**config.mk**
```make
export PLATFORM = asap7
export DESIGN_NAME = vram_button_writer
export DESIGN_NICKNAME = d
export VERILOG_FILES = /design/src/rtl/vram_writer_pkg.sv /design/src/rtl/button_debouncer.sv /design/src/rtl/vram_button_writer.sv
export SDC_FILE = /design/constraint.sdc
export NUM_CORES = 1
export LEC_CHECK = 0
export BUFFER_PORTS_ARGS = -buffer_cell BUFx4_ASAP7_75t_R
export CAP_MARGIN = 0
export CORE_MARGIN = 1
export CORE_UTILIZATION = 55
export CORNER = BC
export CTS_CLUSTER_DIAMETER = 15
export DETAILED_ROUTE_END_ITERATION = 8
export HOLD_SLACK_MARGIN = 5.0
export PLACE_DENSITY = 0.84
export SYNTH_ARGS = -nofsm -noshare
export SYNTH_HDL_FRONTEND = slang
export SYNTH_SLANG_ARGS = --single-unit
```
**constraint.sdc**
```tcl
# times in ps, capacitances in fF
create_clock -name clk -period 650 [get_ports clk]
set_clock_uncertainty 10 [all_clocks]
set_input_delay 65 -clock clk [delete_from_list [all_inputs] [get_ports clk]]
set_output_delay 65 -clock clk [all_outputs]
set_load 3 [all_outputs]
```
**src/rtl/vram_writer_pkg.sv**
```systemverilog
// Shared encodings for the button-driven VRAM writer.
// FSM states, pattern codes and the pattern bit-pair helper.
package vram_writer_pkg;

  localparam logic [1:0] IDLE     = 2'd0;
  localparam logic [1:0] SINGLE   = 2'd1;
  localparam logic [1:0] FILL     = 2'd2;
  localparam logic [1:0] FILL_GAP = 2'd3;

  localparam logic [1:0] PAT_ZERO  = 2'd0;
  localparam logic [1:0] PAT_ONES  = 2'd1;
  localparam logic [1:0] PAT_ALT   = 2'd2;
  localparam logic [1:0] PAT_CHECK = 2'd3;

  // Every pattern is a 2-bit unit replicated across the word.
  function automatic logic [1:0] pat_unit(
    input logic [1:0] pat,
    input logic       a0
  );
    logic [1:0] u;
    unique case (pat)
      PAT_ZERO:  u = 2'b00;
      PAT_ONES:  u = 2'b11;
      PAT_ALT:   u = 2'b10;
      PAT_CHECK: u = a0 ? 2'b11 : 2'b00;
      default:   u = 2'b00;
    endcase
    return u;
  endfunction

endpackage

```
**src/rtl/button_debouncer.sv**
```systemverilog
// Two-flop synchroniser, stable-count debouncer and press pulse.
// Ports: clk, reset (async high), raw in; level, pulse out.
module button_debouncer #(
  parameter int DEBOUNCE_CYCLES = 250000
) (
  input  logic clk,
  input  logic reset,
  input  logic raw,
  output logic level,
  output logic pulse
);

  localparam int CW = $clog2(DEBOUNCE_CYCLES);
  localparam logic [CW-1:0] CNT_LAST = CW'(DEBOUNCE_CYCLES - 1);

  logic          sync1_q, sync1_d;
  logic          sync2_q, sync2_d;
  logic          level_q, level_d;
  logic          pulse_q, pulse_d;
  logic [CW-1:0] cnt_q, cnt_d;

  // cnt_q holds the number of differing samples already seen;
  // the level flips on the DEBOUNCE_CYCLES-th one in a row.
  always_comb begin
    sync1_d = raw;
    sync2_d = sync1_q;
    level_d = level_q;
    pulse_d = 1'b0;
    cnt_d   = '0;
    if (sync2_q != level_q) begin
      if (cnt_q == CNT_LAST) begin
        level_d = sync2_q;
        pulse_d = sync2_q;
      end else begin
        cnt_d = cnt_q + 1'b1;
      end
    end
  end

  always_ff @(posedge clk or posedge reset) begin
    if (reset) begin
      sync1_q <= 1'b0;
      sync2_q <= 1'b0;
      level_q <= 1'b0;
      pulse_q <= 1'b0;
      cnt_q   <= '0;
    end else begin
      sync1_q <= sync1_d;
      sync2_q <= sync2_d;
      level_q <= level_d;
      pulse_q <= pulse_d;
      cnt_q   <= cnt_d;
    end
  end

  assign level = level_q;
  assign pulse = pulse_q;

endmodule

```
**src/rtl/vram_button_writer.sv**
```systemverilog
// Button-driven VRAM write controller: single write and full fill.
// Ports: clk, reset, four raw buttons, wren/waddr/wdata/wrack, status.
module vram_button_writer
  import vram_writer_pkg::*;
#(
  parameter int ADDR_WIDTH      = 14,
  parameter int DATA_WIDTH      = 16,
  parameter int DEPTH           = 8192,
  parameter int DEBOUNCE_CYCLES = 250000
) (
  input  logic                  clk,
  input  logic                  reset,
  input  logic                  btn_write,
  input  logic                  btn_next,
  input  logic                  btn_pattern,
  input  logic                  btn_fill,
  output logic                  wren,
  output logic [ADDR_WIDTH-1:0] waddr,
  output logic [DATA_WIDTH-1:0] wdata,
  input  logic                  wrack,
  output logic                  busy,
  output logic [ADDR_WIDTH-1:0] cursor,
  output logic [1:0]            pattern_sel
);

  localparam logic [ADDR_WIDTH-1:0] LAST = ADDR_WIDTH'(DEPTH - 1);

  function automatic logic [DATA_WIDTH-1:0] pat_word(
    input logic [1:0] p,
    input logic       a0
  );
    return {(DATA_WIDTH/2){pat_unit(p, a0)}};
  endfunction

  logic [3:0] raw;
  logic [3:0] pls;
  logic [3:0] lvl_unused;

  assign raw = {btn_fill, btn_pattern, btn_next, btn_write};

  for (genvar i = 0; i < 4; i++) begin : g_btn
    button_debouncer #(
      .DEBOUNCE_CYCLES(DEBOUNCE_CYCLES)
    ) u_deb (
      .clk  (clk),
      .reset(reset),
      .raw  (raw[i]),
      .level(lvl_unused[i]),
      .pulse(pls[i])
    );
  end

  logic write_p, next_p, pat_p, fill_p;
  assign write_p = pls[0];
  assign next_p  = pls[1];
  assign pat_p   = pls[2];
  assign fill_p  = pls[3];

  logic [1:0]            state_q, state_d;
  logic                  wren_q, wren_d;
  logic                  busy_q, busy_d;
  logic [ADDR_WIDTH-1:0] waddr_q, waddr_d;
  logic [DATA_WIDTH-1:0] wdata_q, wdata_d;
  logic [ADDR_WIDTH-1:0] cursor_q, cursor_d;
  logic [ADDR_WIDTH-1:0] fill_addr_q, fill_addr_d;
  logic [1:0]            pat_q, pat_d;

  always_comb begin
    state_d     = state_q;
    wren_d      = wren_q;
    busy_d      = busy_q;
    waddr_d     = waddr_q;
    wdata_d     = wdata_q;
    cursor_d    = cursor_q;
    fill_addr_d = fill_addr_q;
    pat_d       = pat_q;
    unique case (state_q)
      IDLE: begin
        // Cursor/pattern updates apply alongside a launch but the
        // launch uses the pre-update values.
        if (next_p)
          cursor_d = (cursor_q == LAST) ? '0 : cursor_q + 1'b1;
        if (pat_p)
          pat_d = pat_q + 2'd1;
        if (fill_p) begin
          state_d     = FILL;
          fill_addr_d = '0;
          waddr_d     = '0;
          wdata_d     = pat_word(pat_q, 1'b0);
          wren_d      = 1'b1;
          busy_d      = 1'b1;
        end else if (write_p) begin
          state_d = SINGLE;
          waddr_d = cursor_q;
          wdata_d = pat_word(pat_q, cursor_q[0]);
          wren_d  = 1'b1;
          busy_d  = 1'b1;
        end
      end
      SINGLE: begin
        if (wrack) begin
          wren_d  = 1'b0;
          busy_d  = 1'b0;
          state_d = IDLE;
        end
      end
      FILL: begin
        if (wrack) begin
          wren_d = 1'b0;
          if (fill_addr_q == LAST) begin
            busy_d  = 1'b0;
            state_d = IDLE;
          end else begin
            fill_addr_d = fill_addr_q + 1'b1;
            state_d     = FILL_GAP;
          end
        end
      end
      FILL_GAP: begin
        waddr_d = fill_addr_q;
        wdata_d = pat_word(pat_q, fill_addr_q[0]);
        wren_d  = 1'b1;
        state_d = FILL;
      end
      default: begin
        state_d = IDLE;
        wren_d  = 1'b0;
        busy_d  = 1'b0;
      end
    endcase
  end

  always_ff @(posedge clk or posedge reset) begin
    if (reset) begin
      state_q     <= IDLE;
      wren_q      <= 1'b0;
      busy_q      <= 1'b0;
      waddr_q     <= '0;
      wdata_q     <= '0;
      cursor_q    <= '0;
      fill_addr_q <= '0;
      pat_q       <= PAT_ZERO;
    end else begin
      state_q     <= state_d;
      wren_q      <= wren_d;
      busy_q      <= busy_d;
      waddr_q     <= waddr_d;
      wdata_q     <= wdata_d;
      cursor_q    <= cursor_d;
      fill_addr_q <= fill_addr_d;
      pat_q       <= pat_d;
    end
  end

  assign wren        = wren_q;
  assign busy        = busy_q;
  assign waddr       = waddr_q;
  assign wdata       = wdata_q;
  assign cursor      = cursor_q;
  assign pattern_sel = pat_q;

endmodule

```
======== Word-level counts from Yosys, hierarchy flattened ========
Cells that the tools add are included.
W data, S select, Z words.
word-level totals
  flip-flop bits (word level) ............. 152
  bits of input ports ..................... 7
  output and inout port bits .............. 48
cells by class
  $add $sub $neg .......................... 7
  equal/unequal tests ..................... 23
  multiplexer cells ....................... 45
  reduce and logical (&&, ||, !) cells .... 18
operators with widths
  kind                     number
  $mux W18                 8
  $mux W14                 6
  $add A18 B1 Y18 const B  4
  $eq A18 B18 Y1 const B   4
  $pmux W14 S2             2
  $mux W16                 2
  $pmux W16 S2             1
  $add A14 B1 Y14 const B  2
  $eq A14 B13 Y1 const B   2
  $pmux W2 S4              3
  $reduce_and A2 Y1        8
  $mux W2                  7
  $mux W1                  13
  $eq A2 B2 Y1 const B     4
  $ne A2 B2 Y1 const B     4
  $pmux W1 S3              2
  $pmux W2 S3              1
  $reduce_and A5 Y1        1
  $eq A2 B1 Y1 const B     2
  $logic_not A2 Y1         2
  $ne A1 B1 Y1             4
  $ne A2 B1 Y1 const B     2
  $reduce_and A4 Y1        1
  $reduce_bool A2 Y1       2
  5 further kinds          6

======== Longest topological paths before layout ========
Gate-level depths: netlist of run 1.
  depth in word-level cells ............... 5
  gate-level depth with buffers ........... 7
  mapped depth without buffers ............ 5

======== Hierarchy ========
From an unflattened synthesis of run 1, not the netlist that was laid out.
unflattened totals
  cell total of the unflattened synthesis .. 694
  area total of the unflattened synthesis .. 106.784 µm²
modules (own cells, without submodules)
  module              times used  cells each  area an instance (µm²)  sequential area each (µm²)
  button_debouncer    4           102         16.388                  8.340
  vram_button_writer  1           286         41.232                  18.954

======== Least setup slack after synthesis of run 1 ========
No wires, ideal clock.
  path kind ............................... reg2reg
  from .................................... register g_btn[3].u_deb.cnt_q[0]
  to ...................................... register g_btn[3].u_deb.cnt_q[16]
  library setup time ...................... 14.6 ps
  arrival time ............................ 230.9 ps
  required time ........................... 625.4 ps
  slack ................................... 394.5 ps
  stages on the path, launching flop included .. 7
  path buffers ............................ 1
  period minus slack after synthesis ...... 255.5 ps
  cells stage by stage .................... DFFASRHQNx1 -> OR5x1 -> OR5x1 -> BUFx3 -> OR5x1 -> XOR2x2 -> AND2x4
between the ends
  cells in the longest elaborated chain, start to end .. 3
ends and longest elaborated chain
  what                                                      line                                            source
  start: declaration                                        button_debouncer.sv:20                          logic [CW-1:0] cnt_q, cnt_d;
  start signal: assignment                                  button_debouncer.sv:52                          cnt_q <= cnt_d;
  $add A18 B1 Y18 / $eq A18 B18 Y1 (equally long branches)  button_debouncer.sv:35, button_debouncer.sv:31
  $mux W18 *                                                button_debouncer.sv:31                          if (cnt_q == CNT_LAST) begin
  $mux W18 *                                                button_debouncer.sv:30                          if (sync2_q != level_q) begin
  named net g_btn[3].u_deb.cnt_d[16]                        button_debouncer.sv:20
Mark *: on every way through the listed nets, which the timed path passes. The rest lies on a longest branch.
A chain may end at the register's enable or synchronous reset.

======== Final worst setup path of run 1 ========
Same ends and word-level chain as after synthesis.

==> run summary, run 1 <==
The netlist uses 32 different library cells. The run gives 0.855 mW as the total power. The logs give 4 for the total number of H-tree levels and 26.8% for the combinational share of power.

The first global-routing pass estimated 2840 um of wire. Signal routing reaches up to M5. The minimum clock period came out at 273 ps.

For the number of standard cells after synthesis, the log shows 651. Clock root buffer: BUFx4. The run gives 0 as the count of instances resized after the clock tree is built. The tightest hold path in the finished design has a slack of 9.21 ps.

The maximum cell stage delay along the critical path is 57 ps. In this run the worst path has a maximum fanout of 9. After synthesis, the largest family of logic cells by area is simple AND/OR/NAND/NOR gates.

Summing the areas of all xor and xnor instances in the mapped netlist gives 4.52% of the synthesized area. TritonCTS built the clock tree. In this design, the largest share of critical-path delay is due to simple AND/OR/NAND/NOR gates. The routed length on M3 came out at 893 um. Port buffering added 54 buffers. The clock network is responsible for 38.7% of the overall power.

The power density normalized to cell area is 7280 nW/um^2. Static timing analysis puts the maximum clock frequency at 3660 MHz. In this run the count of I/O pins placed on the die edge is 55.

For this block, wires on M2 add up to 607 um. Sequential elements use 52.6% of the synthesized area. After floorplanning, the core was sized to cover 177 sq um.

The repair_antennas step left the layout with diodes totalling 0. The tools report the kind of end point of the critical path as a flip-flop. The die covers 239 sq um. The fraction of the mapped netlist area in compound gates came out at 10.5%. From bottom edge to top edge, the die measures 15.4 um. For the pin with the worst max-slew slack, the measured transition is 192 ps.

The internal power component is 0.554 mW, and the average instance area after synthesis is 0.153 sq um. The number of maximum-capacitance violations was 0; the number of DRC violations after detailed routing was 0. The tools report the number of clock buffers inserted by TritonCTS as 17. In this run the static leakage power is 55.0 nW.

In this run the worst hold path is classified as input pin to flip-flop. STA classifies the critical path startpoint as a flip-flop. The via count of the first global-routing pass was 6090; the final design utilization was 66.3%. The critical path goes through OR5x1, OR5x1, OR5x1, XOR2x2, AND2x4. The via total after detailed routing came out at 6645. For the final routed database, the setup TNS stands at 0 ps. The tools report the placer's final routability congestion estimate as 0.592. The run finished with clean final reports. After clock tree synthesis, the clock-pin slew on the worst setup and hold paths is 12 ps. Of the total synthesized cell area, the portion taken by AND, OR, NAND and NOR gates is 26.8%. The critical path contains buffers and inverters numbering 0 combined. Headroom to the max-slew limit came out at 40.1%.

Number of pins with negative max-slew slack in the final report: 0. In this design, the critical path's most frequently occurring cell is OR5x1. The tools report the starting utilization of the core area as 56.1%. Wires add up to 1710 um.

Global route total overflow: 0. The tools report the final-stage net count as 844. Global routing used 8.84% of the available tracks across all layers.

Per report_power, the sequential group accounts for 34.5% of the total. Dividing the detail-routed wire length by the instance count gives 1.80 um. The first detailed-routing pass ran for 4 iterations. Across the VDD grid, the largest voltage drop is 2.63 mV. Setup repair after global routing left no endpoint under its margin. For this design the total switching power over the nets is 0.301 mW. The slowest stage of the critical path belongs to the cell DFFASRHQNx1.

The type of the worst setup path was flip-flop to flip-flop. The run gives 170 um as the routed length on M4. In this run the horizontal extent of the chip is 15.4 um. Net switching is 35.2% of the power. The clock passes through at most 2 buffers. Setup violations remaining at the end of the flow were counted as 0.

After detailed routing, the number of vias per cell comes to 7.01. Summing the areas of all fa, ha and maj instances in the mapped netlist gives 0% of the synthesized area. For the post-route worst setup slack, the log shows 377 ps. At the placement stage, the worst setup path has a slack of 382 ps. The starting DRC count in detailed routing came out at 286. In this run the cell area of the synthesized design comes to 99.4 sq um.

Once detail routing completed, the nets flagged for antenna violations numbered 0. CTS saw 138 sinks. The run gives 0 as the number of endpoints with negative hold slack in the final report.

STA puts the critical path data required time at 687 ps. After layout, the worst path uses 42.0% of the clock period. The arrival time reported for the critical path endpoint came out at 310 ps.

The run gives 1200 um as the HPWL after detailed placement. The setup check on the worst reg-to-reg path leaves a slack of 377 ps. The share of final-layout standard cells stronger than drive strength 1 is 25.3%. The clock network latency to the later pin of the worst-skew pair was 62 ps; the number of fill cells was 831. After synthesis the netlist holds a flip-flop and latch count of 138. Layout-stage area growth over the synthesis result: 18.1%. In the layout the commonest cells are DFFASRHQNx1 (138), TIEHIx1 (138), INVx1 (69), NAND2x1 (61), AND3x1 (60). The standard-cell row count was 49. The number of warnings issued by yosys came out at 1.

Entering global routing, the biggest net connects 72 pins.
metrics by stage:
step / cell area [sq um] / instances
2_1_floorplan: 105 / 788
3_3_place_gp: 111 / 909
3_5_place_dp: 111 / 909
4_1_cts: 117 / 945
5_1_grt: 117 / 948
6_report: 117 / 948
cells by family (layout without fill, tap and decap cells):
group | Yosys count | after routing
DFF | 138 | 138
other | 1 | 138
AOI/OAI and AO/OA | 93 | 93
buffers and inverters | 102 | 164
and+or+nand+nor | 289 | 289
xor gates and xnor gates | 28 | 28
power by group through the flow:
stage | Clock [mW] | Combinational (mW) | Sequential [mW]
floorplan | 0 | 0.187 | 0.288
global placement | 0 | 0.226 | 0.298
detailed placement | 0 | 0.229 | 0.300
CTS | 0.333 | 0.230 | 0.295
global route | 0.344 | 0.240 | 0.297
finish | 0.331 | 0.229 | 0.295
registers in the layout (all words and copies together), names as in the netlist, 4 cells and up:
signal / flops
g_btn.u_deb.cnt_q: 72
cursor: 14
fill_addr_q: 14
waddr: 14
g_btn.u_deb.level: 4
g_btn.u_deb.pulse: 4
g_btn.u_deb.sync1_q: 4
g_btn.u_deb.sync2_q: 4
per-layer routing:
metal	up-vias	global-route usage (%)
M3	450	18.2
M5	0	2.51
M7	-	0
M1	2438	-
M6	0	0
M4	44	2.30
M2	3713	20.3
layout make-up:
cell class / count / area, sq um / share of cell area [%]
Tap cell: 98 / 2.86 / 2.43
Sequential cell: 138 / 52.3 / 44.5
Multi-Input combinational cell: 410 / 41.6 / 35.4
Clock inverter: 11 / 1.20 / 1.02
Tie cell: 138 / 6.04 / 5.14
Clock buffer: 21 / 4.24 / 3.61
Inverter: 70 / 3.09 / 2.63
Timing Repair Buffer: 62 / 6.11 / 5.20
synthesized netlist by cell type (all sizes together):
| cell | count | area (sq um) |
|---|---|---|
| AOI22 | 4 | 0.583 |
| OAI22 | 1 | 0.146 |
| XOR2 | 16 | 2.57 |
| OR3 | 50 | 4.37 |
| NOR2 | 8 | 0.700 |
| XNOR2 | 12 | 1.92 |
| AND3 | 61 | 5.35 |
| BUF | 32 | 2.43 |
| INV | 70 | 3.06 |
| OA21 | 12 | 1.22 |
| AOI21 | 12 | 1.40 |
| NAND3 | 1 | 0.292 |
| AND4 | 5 | 0.510 |
| AOI211 | 1 | 0.175 |
| DFFASRHQN | 138 | 52.3 |
| OR5 | 12 | 1.41 |
| OA211 | 18 | 2.10 |
| OR4 | 25 | 2.55 |
| TIEHI | 1 | 0.0437 |
| AND2 | 31 | 2.77 |
| NOR3 | 2 | 0.321 |
| NAND2 | 61 | 5.34 |
| AO21 | 16 | 1.40 |
| AND5 | 5 | 0.583 |
| OR2 | 28 | 2.45 |
| OAI21 | 28 | 3.27 |
| AO221 | 1 | 0.146 |
path summary, 6_finish.rpt:
kind | start | to | cells past startpoint
max | g_btn[3].u_deb.cnt_q[0] | g_btn[3].u_deb.cnt_q[16] | 5
min reg2reg | g_btn[0].u_deb.sync1_q | g_btn[0].u_deb.sync2_q | 1
max reg2reg | g_btn[3].u_deb.cnt_q[0] | g_btn[3].u_deb.cnt_q[16] | 5
min in group asynchronous | reset | g_btn[2].u_deb.sync1_q | 2
min | btn_pattern | g_btn[2].u_deb.sync1_q | 2
max in group asynchronous | reset | g_btn[3].u_deb.cnt_q[4] | 3
what timing repair did:
action / CTS / global route
setup buffers: 0 / 0
endpoints found under the hold margin: 4 / 3
hold buffers: 4 / 3
(Power assumes the default switching activity.)
==> run 2: changes to the inputs <==
--- a/config.mk
+++ b/config.mk
@@ -13,7 +13,7 @@
 export CTS_CLUSTER_DIAMETER = 15
 export DETAILED_ROUTE_END_ITERATION = 8
 export HOLD_SLACK_MARGIN = 5.0
-export PLACE_DENSITY = 0.84
+export PLACE_DENSITY = 0.86
 export SYNTH_ARGS = -nofsm -noshare
 export SYNTH_HDL_FRONTEND = slang
 export SYNTH_SLANG_ARGS = --single-unit
==> constraint.sdc (replaced) <==
# times in ps, capacitances in fF
create_clock -name clk -period 235 [get_ports clk]
set_clock_uncertainty 10 [all_clocks]
set_input_delay 23.5 -clock clk [delete_from_list [all_inputs] [get_ports clk]]
set_output_delay 23.5 -clock clk [all_outputs]
set_load 3 [all_outputs]
==> run 2 against run 1 <==
  * Clock power grew to 2.9 times the previous value
  * Critical path depth rose by 1
  * Register-to-register slack lost 370 ps
  * Wire length increased by 2.1%
  * Sequential cell count did not move
  * Final cell count increased by 6.6%
  * Core utilization up 3.2 points
  * Critical path type unchanged
  * Largest cell class unchanged
  * Largest power group unchanged
==> run summary, run 2 (synthesized netlist as in run 1, its figures left out) <==
The clock net in this run drives a total of 138 sinks. Data arrives at the worst endpoint at 270 ps. Counting the buffers created by CTS gives 17. Registers are responsible for 31.3% of the overall power. Summed over all failing endpoints, the final setup total negative slack is 0 ps.

The vertical die dimension is 15.4 um, and the combined area of the multi-input logic cells is 41.6 sq um. The instance area at placement is 116 sq um, and the I/O pin count is 55. The worst-path maximum fanout was 10.

The first global-routing pass estimated 2940 um of wire. The power density normalized to cell area works out to 20200 nW/um^2. The type of the worst min-delay path was input pin to flip-flop.

The number of endpoints with negative hold slack in the final report is 0. For the HPWL after detailed placement, the log shows 1260 um. The largest register by flop count was g_btn.u_deb.cnt_q. Sort of element at the start of the critical path: a flip-flop. The chip width is 15.4 um. By startpoint and endpoint, the worst setup path is classified as flip-flop to flip-flop.

The final design instance area without fill was 123 sq um. The top cell types in the final layout, fill and taps aside, are DFFASRHQNx1 (138), TIEHIx1 (138), INVx1 (69), NAND2x1 (60), AND3x1 (60). The placer's final routability congestion estimate was 0.568; the worst supply voltage drop on vdd was 8.49 mV. Cells fill 69.5% of the core in the end.

Relative to the synthesized area, the layout overhead comes to 23.8%. The run gives 1.66 mW as the internal power component. The register area was 52.3 sq um; the area of the core region was 177 sq um.

The logs give 0 for the number of pins with negative max-slew slack in the final report and 6776 for the via total after detailed routing. The starting DRC count in detailed routing was 178; the count of instances resized after the clock tree is built was 0. The pin count of the biggest net entering global routing was 36; the global route total overflow was 0. The standard-cell row count came out at 49. Counting I/O delays and the setup requirement, the final critical path takes 225 ps. The pre-CTS setup slack is 16.3 ps, and the final antenna-violating net count is 0. Post-route worst setup slack: 9.61 ps.

Buffers added to address setup during post-CTS repair amount to 0. Global routing used 9.22% of the available tracks across all layers. Net switching is 33.3% of the power. The logs give 2 for the maximum buffer depth of the clock tree and 4 for the total number of H-tree levels. In this run the static leakage power is 62.0 nW. Detailed routing placed a total of 921 um of wire on M3.

Before antenna repair, the detailed router went through 4 iterations. STA puts the critical path data required time at 280 ps. The tools report the floorplan die area as 239 sq um. After detailed routing, the average wire length per cell comes to 1.72 um. The worst setup path is captured at a flip-flop. The flip-flop count of the largest register, all copies and words added is 72. Setup repair after global routing left no endpoint under its margin. The number of placed instances, taps included, is 954. Across the run, the number of max-cap violations was 0. The combinational share of power was 29.6%. The repair_antennas step left the layout with diodes totalling 0. The run finished with clean final reports. The starting utilization of the core area was 56.1%. The final-stage net count was 908; the final setup violation count was 0. Buffers inserted to repair hold after CTS numbered 26. The run gives 70.5% as the relative slew slack.

Using the TritonRoute via totals, the vias-per-cell ratio works out to 6.70. Counting the fill cells in the layout gives 827. Cells with a size suffix above 1 make up 30.6% of the layout.

After detailed routing, the number of remaining DRC violations is 0. The clock network latency to the later pin of the worst-skew pair came out at 62 ps. Port buffering added 54 buffers.

At the pin with the least slew margin, the transition time is 94.6 ps. In this run the clock root is driven by a BUFx4. The detailed router used layers up to and including M5. Clock-pin slew was measured on the worst setup and hold paths at 12 ps.

The total net switching power was 0.829 mW; the total power was 2.49 mW. The part of the power in the clock network was 39.2%. The logs give 6269 for the via count of the first global-routing pass and 636 um for the M2 wire length.

In the finished design, the share of the clock period the worst path needs comes to 95.9%. The run gives 1011 as the number of standard cells in the layout, taps in and fillers out. TritonCTS built the clock tree. Based on the critical path, the design can be clocked at up to 4440 MHz. Summed over all nets, wire length on M4 after detailed routing comes to 141 um. Hold is met by 7.78 ps.

Wires add up to 1740 um.
## run 2: worst paths after layout
check	start	to	slack (ps)	cells past startpoint
worst min register to register	g_btn[3].u_deb.sync1_q	g_btn[3].u_deb.sync2_q	18	1
max in group asynchronous	reset	g_btn[0].u_deb.cnt_q[5]	142	6
min in group asynchronous	reset	g_btn[1].u_deb.cnt_q[17]	12	5
worst min-delay path	wrack	state_q[0]	8	5
worst max-delay path	fill_addr_q[11]	fill_addr_q[5]	10	6
worst max register to register	fill_addr_q[11]	fill_addr_q[5]	10	6
## run 2: final cells by class
cell class	instances	share of cell area, %
flip-flops and latches	138	42.5
clock buffers	25	4.07
inverters	70	2.51
multi-input cells	410	33.8
tie cells	138	4.90
repair buffers	126	9.43
well taps	98	2.32
clock inverters	6	0.462
## run 2: metal layers
metal / global-route usage (%) / vias up
M7: 0 / -
M1: - / 2565
M3: 19.4 / 385
M4: 2.27 / 52
M2: 21.1 / 3774
M6: 0 / 0
M5: 2.37 / 0
## run 2: power groups by stage
stage / Combinational [mW] / Clock, mW / Sequential [mW]
after floorplan: 0.519 / 0 / 0.796
after global placement: 0.716 / 0 / 0.791
after detailed placement: 0.725 / 0 / 0.792
after CTS: 0.736 / 0.978 / 0.779
after global routing: 0.766 / 1.01 / 0.784
final: 0.736 / 0.975 / 0.778
## run 2: critical path, cell delays in order (launching register included)
cell	delay, ps
DFFASRHQNx1	48
OR5x1	40
OR5x2	42
BUFx3	19
NAND3x2	28
OR3x1	22
OAI21x1	9
==> run 3: changes to the inputs <==
--- a/config.mk
+++ b/config.mk
@@ -14,6 +14,9 @@
 export DETAILED_ROUTE_END_ITERATION = 8
 export HOLD_SLACK_MARGIN = 5.0
 export PLACE_DENSITY = 0.86
+export RECOVER_POWER = 50
 export SYNTH_ARGS = -nofsm -noshare
 export SYNTH_HDL_FRONTEND = slang
+export SYNTH_HIERARCHICAL = 1
+export SYNTH_MINIMUM_KEEP_SIZE = 0
 export SYNTH_SLANG_ARGS = --single-unit
==> run 3 against run 2 <==
  * Register-to-register slack better by 2 ps
  * Sequential cell count is the same
  * Die area rose by 6.4%
  * Non-clock buffer count shrank 9
  * Design area grew 2.5%
  * Worst hold slack worse by 3.1 ps
  * Wire length rose by 6.8%
  * Global-route usage rose by 0.085 points
  * Area after synthesis up 7.4%
  * Core utilization decreased by 3.4 points
  * Critical path depth did not move
==> run summary, run 3 <==
The depth of the worst register-to-register path was 6. The tools report the starting utilization of the core area as 55.9%. Average instance area after synthesis: 0.154 sq um. After detailed routing, the average wire length per cell comes to 1.80 um. Yosys instantiated no cell more often than DFFASRHQNx1. For this run, the detailed router's first-pass iteration total came to 4. Sorting the synthesized cells by area gives the leading types as DFFASRHQNx1 (49%), AND3x1 (4.0%), OAI21x1 (3.7%), OR4x1 (3.5%), XNOR2x2 (3.5%). The run gives 0 as the number of maximum-capacitance violations. For the pin with the worst max-slew slack, the measured transition is 137 ps. The logs give 923 for the final-stage net count and 1.79 mW for the total power. TritonCTS built the clock tree. The area of the core region is 191 sq um. In the layout the commonest cells are DFFASRHQNx1 (138), TIEHIx1 (138), INVx1 (83), BUFx4 (55), AND3x1 (49).

For the placer's final routability congestion estimate, the log shows 0.554. The tools report the number of pins with negative max-slew slack in the final report as 0. In this run the count of I/O pins placed on the die edge is 55. The number of antenna cells inserted is 0. The synthesized design devotes to its leading area cell type 49.0% of total area. The run finished with clean final reports.

After synthesis, the netlist uses 38 different library cells. Setup violations remaining at the end of the flow were counted as 0. The filler cells instantiated in the layout total 909. Summed over all cells, the static leakage comes to 60.3 nW.

Input and output buffers added on the ports amount to 54. The final route contains 7096 vias. For this design, the sink count on the clock tree is 138. The worst setup path is launched from a flip-flop. The run gives 66.0% as the final design utilization.

In this run the remaining antenna-violating nets after routing total 0. For this run, asynchronously set or reset flops after synthesis account for 100%. Number of endpoints with negative hold slack in the final report: 0. The clock transition time at the flip-flop clock pins of the worst setup and hold paths works out to 11 ps. Global routing used 9.31% of the available tracks. The worst-path maximum fanout was 6. Counting flops and latches in the post-synthesis netlist gives 138. For this design, the slowest cell found on the critical path is DFFASRHQNx1.

Subtracting the final worst setup slack from the clock period gives 223 ps. For this run, design rule violations remaining after detail routing come to 0. Portion of the clock cycle consumed by the worst path in the final layout: 95.0%. The type of the worst min-delay path is input pin to asynchronous set/reset pin. The register with the most flip-flops in the layout has 72 of them. The maximum cell stage delay along the critical path was 54 ps; the aggregate negative setup slack was 0 ps. The critical path is of the flip-flop to flip-flop type. Entering global routing, the biggest net connects 40 pins. The worst register-to-register path begins at state_q[1]. The worst pin sits at a relative slew slack of 57.1%. Gates resized during post-CTS repair numbered 0.

The number of standard cells after synthesis came out at 694. In this run the critical register-to-register path is captured at cursor[13]. Derived from the worst setup path, the maximum achievable clock frequency is 4480 MHz.

The total number of H-tree levels came out at 4. The tools report the critical path required time as 280 ps. The run gives 6483 as the via count of the first global-routing pass. The largest register by flop count was g_btn.u_deb/cnt_q. From synthesis to final layout, the design area changed by 18.2%.

The global route total overflow was 0; the vertical die dimension was 15.9 um. The run gives 5.98 mV as the worst supply voltage drop on vdd. The starting DRC count in detailed routing was 183; the maximum buffer depth of the clock tree was 2. The commonest cells after synthesis are DFFASRHQNx1 (138), INVx1 (83), AND3x1 (49). Row generation in the floorplan step produced 51 rows. The worst setup slack for register-to-register paths came out at 12 ps.

The dominant register cell in the synthesized netlist was DFFASRHQNx1. The cell type contributing the most total cell area after synthesis is DFFASRHQNx1. The critical path goes through BUFx2, NAND2x2, OR4x1, OR4x1, OR2x2, OA21x2. The first global-routing pass estimated 3060 um of wire. Setup repair after global routing left no endpoint under its margin.

The clock network latency to the later pin of the worst-skew pair was 62 ps; the share of final-layout standard cells stronger than drive strength 1 was 27.9%. Arrival time reported for the critical path endpoint: 268 ps. For this run, the number of Yosys warnings is 36. Clock tree synthesis inserted a total of 17 buffers.

The run gives 1350 um as the HPWL after detailed placement. The tree is rooted in a BUFx4. Of the synthesized area, sequential elements account for 49.0%. Chip width: 15.9 um. The number of vias per cell after detailed routing works out to 6.88. For this design the ratio of total power to cell area is 14200 nW/um^2.

The run gives 107 sq um as the area of the mapped netlist. The die covers 254 sq um. In this design, the critical path's most frequently occurring cell is OR4x1. The final layout contains routed wiring with a total length of 1860 um.

The kind of end point of the critical path is a flip-flop.
[run 3: cell types whose count changed in the layout (fill, tap and decap cells not counted), moves of 11 or more]
| cell | delta |
|---|---|
| BUFx3 | -11 |
| XNOR2x2 | +11 |
| INVx1 | +14 |
| OR4x1 | +12 |
| OR2x2 | -13 |
| AND3x1 | -11 |
| NAND2x1 | -32 |
| NOR2x1 | +28 |
| AND2x2 | -21 |
[run 3: metrics by stage]
step | std cells | setup WS (ps) | instance area [sq um] | hold WS, ps
2_1_floorplan | 827 | 15.4 | 113 | 3.53
3_3_place_gp | 972 | 22.1 | 119 | 19.8
3_5_place_dp | 972 | 18.6 | 119 | 19.8
4_1_cts | 1031 | 16.4 | 126 | 6.11
5_1_grt | 1031 | 7.04 | 126 | 7.66
6_report | 1031 | 11.8 | 126 | 4.66
[run 3: cell type report]
class	instances	area [sq um]	share of cell area [%]
sequential	138	52.3	41.4
clock inverter	10	0.802	0.635
multi-input combinational	420	45.7	36.2
tap	102	2.97	2.36
tie	138	6.04	4.78
timing repair buffer	117	10.6	8.37
clock buffer	22	4.10	3.25
inverter	84	3.69	2.92
[run 3: layer usage]
metal	vias up	routed length, um	global-route usage (%)
M1	2668	-	-
M2	3961	650	22.0
M3	430	968	19.0
M4	37	211	2.51
M5	0	29	2.18
M6	0	0	0
M7	-	0	0
[run 3: worst max path at each step]
stage,startpoint,endpoint,slack [ps]
2_1_floorplan,fill_addr_q[8],fill_addr_q[13],15
3_3_place_gp,fill_addr_q[7],fill_addr_q[13],22
3_5_place_dp,state_q[1],cursor[12],19
4_1_cts,state_q[1],cursor[12],16
5_1_grt,state_q[1],cursor[10],7
6_report,state_q[1],cursor[13],12
[run 3: cells by family (layout without fill, tap and decap cells)]
family                    Yosys count  count (layout)  share of synthesized area, %
other                               5             138                         0.205
and+or+nand+nor                   271             271                          24.7
xor gates and xnor gates           36              36                          5.48
buffers and inverters             131             233                          7.97
DFF                               138             138                          49.0
AOI/OAI and AO/OA                 113             113                          12.7
[run 3: critical path: cells and delay by family (launching register included)]
| family | cells | cell delay (ps) |
|---|---|---|
| DFF | 1 | 54 |
| and+or+nand+nor | 4 | 106 |
| buffers and inverters | 1 | 27 |
| AOI/OAI and AO/OA | 1 | 18 |
[run 3: repair_timing]
action | in CTS | in global routing
setup buffers | 0 | 0
hold buffers | 27 | 0
endpoints found under the hold margin | 106 | 0
[run 3: where the power goes]
part / switching [mW] / internal [mW]
clock network: 0.362 / 0.501
logic: 0.160 / 0.123
registers: 0.0368 / 0.606
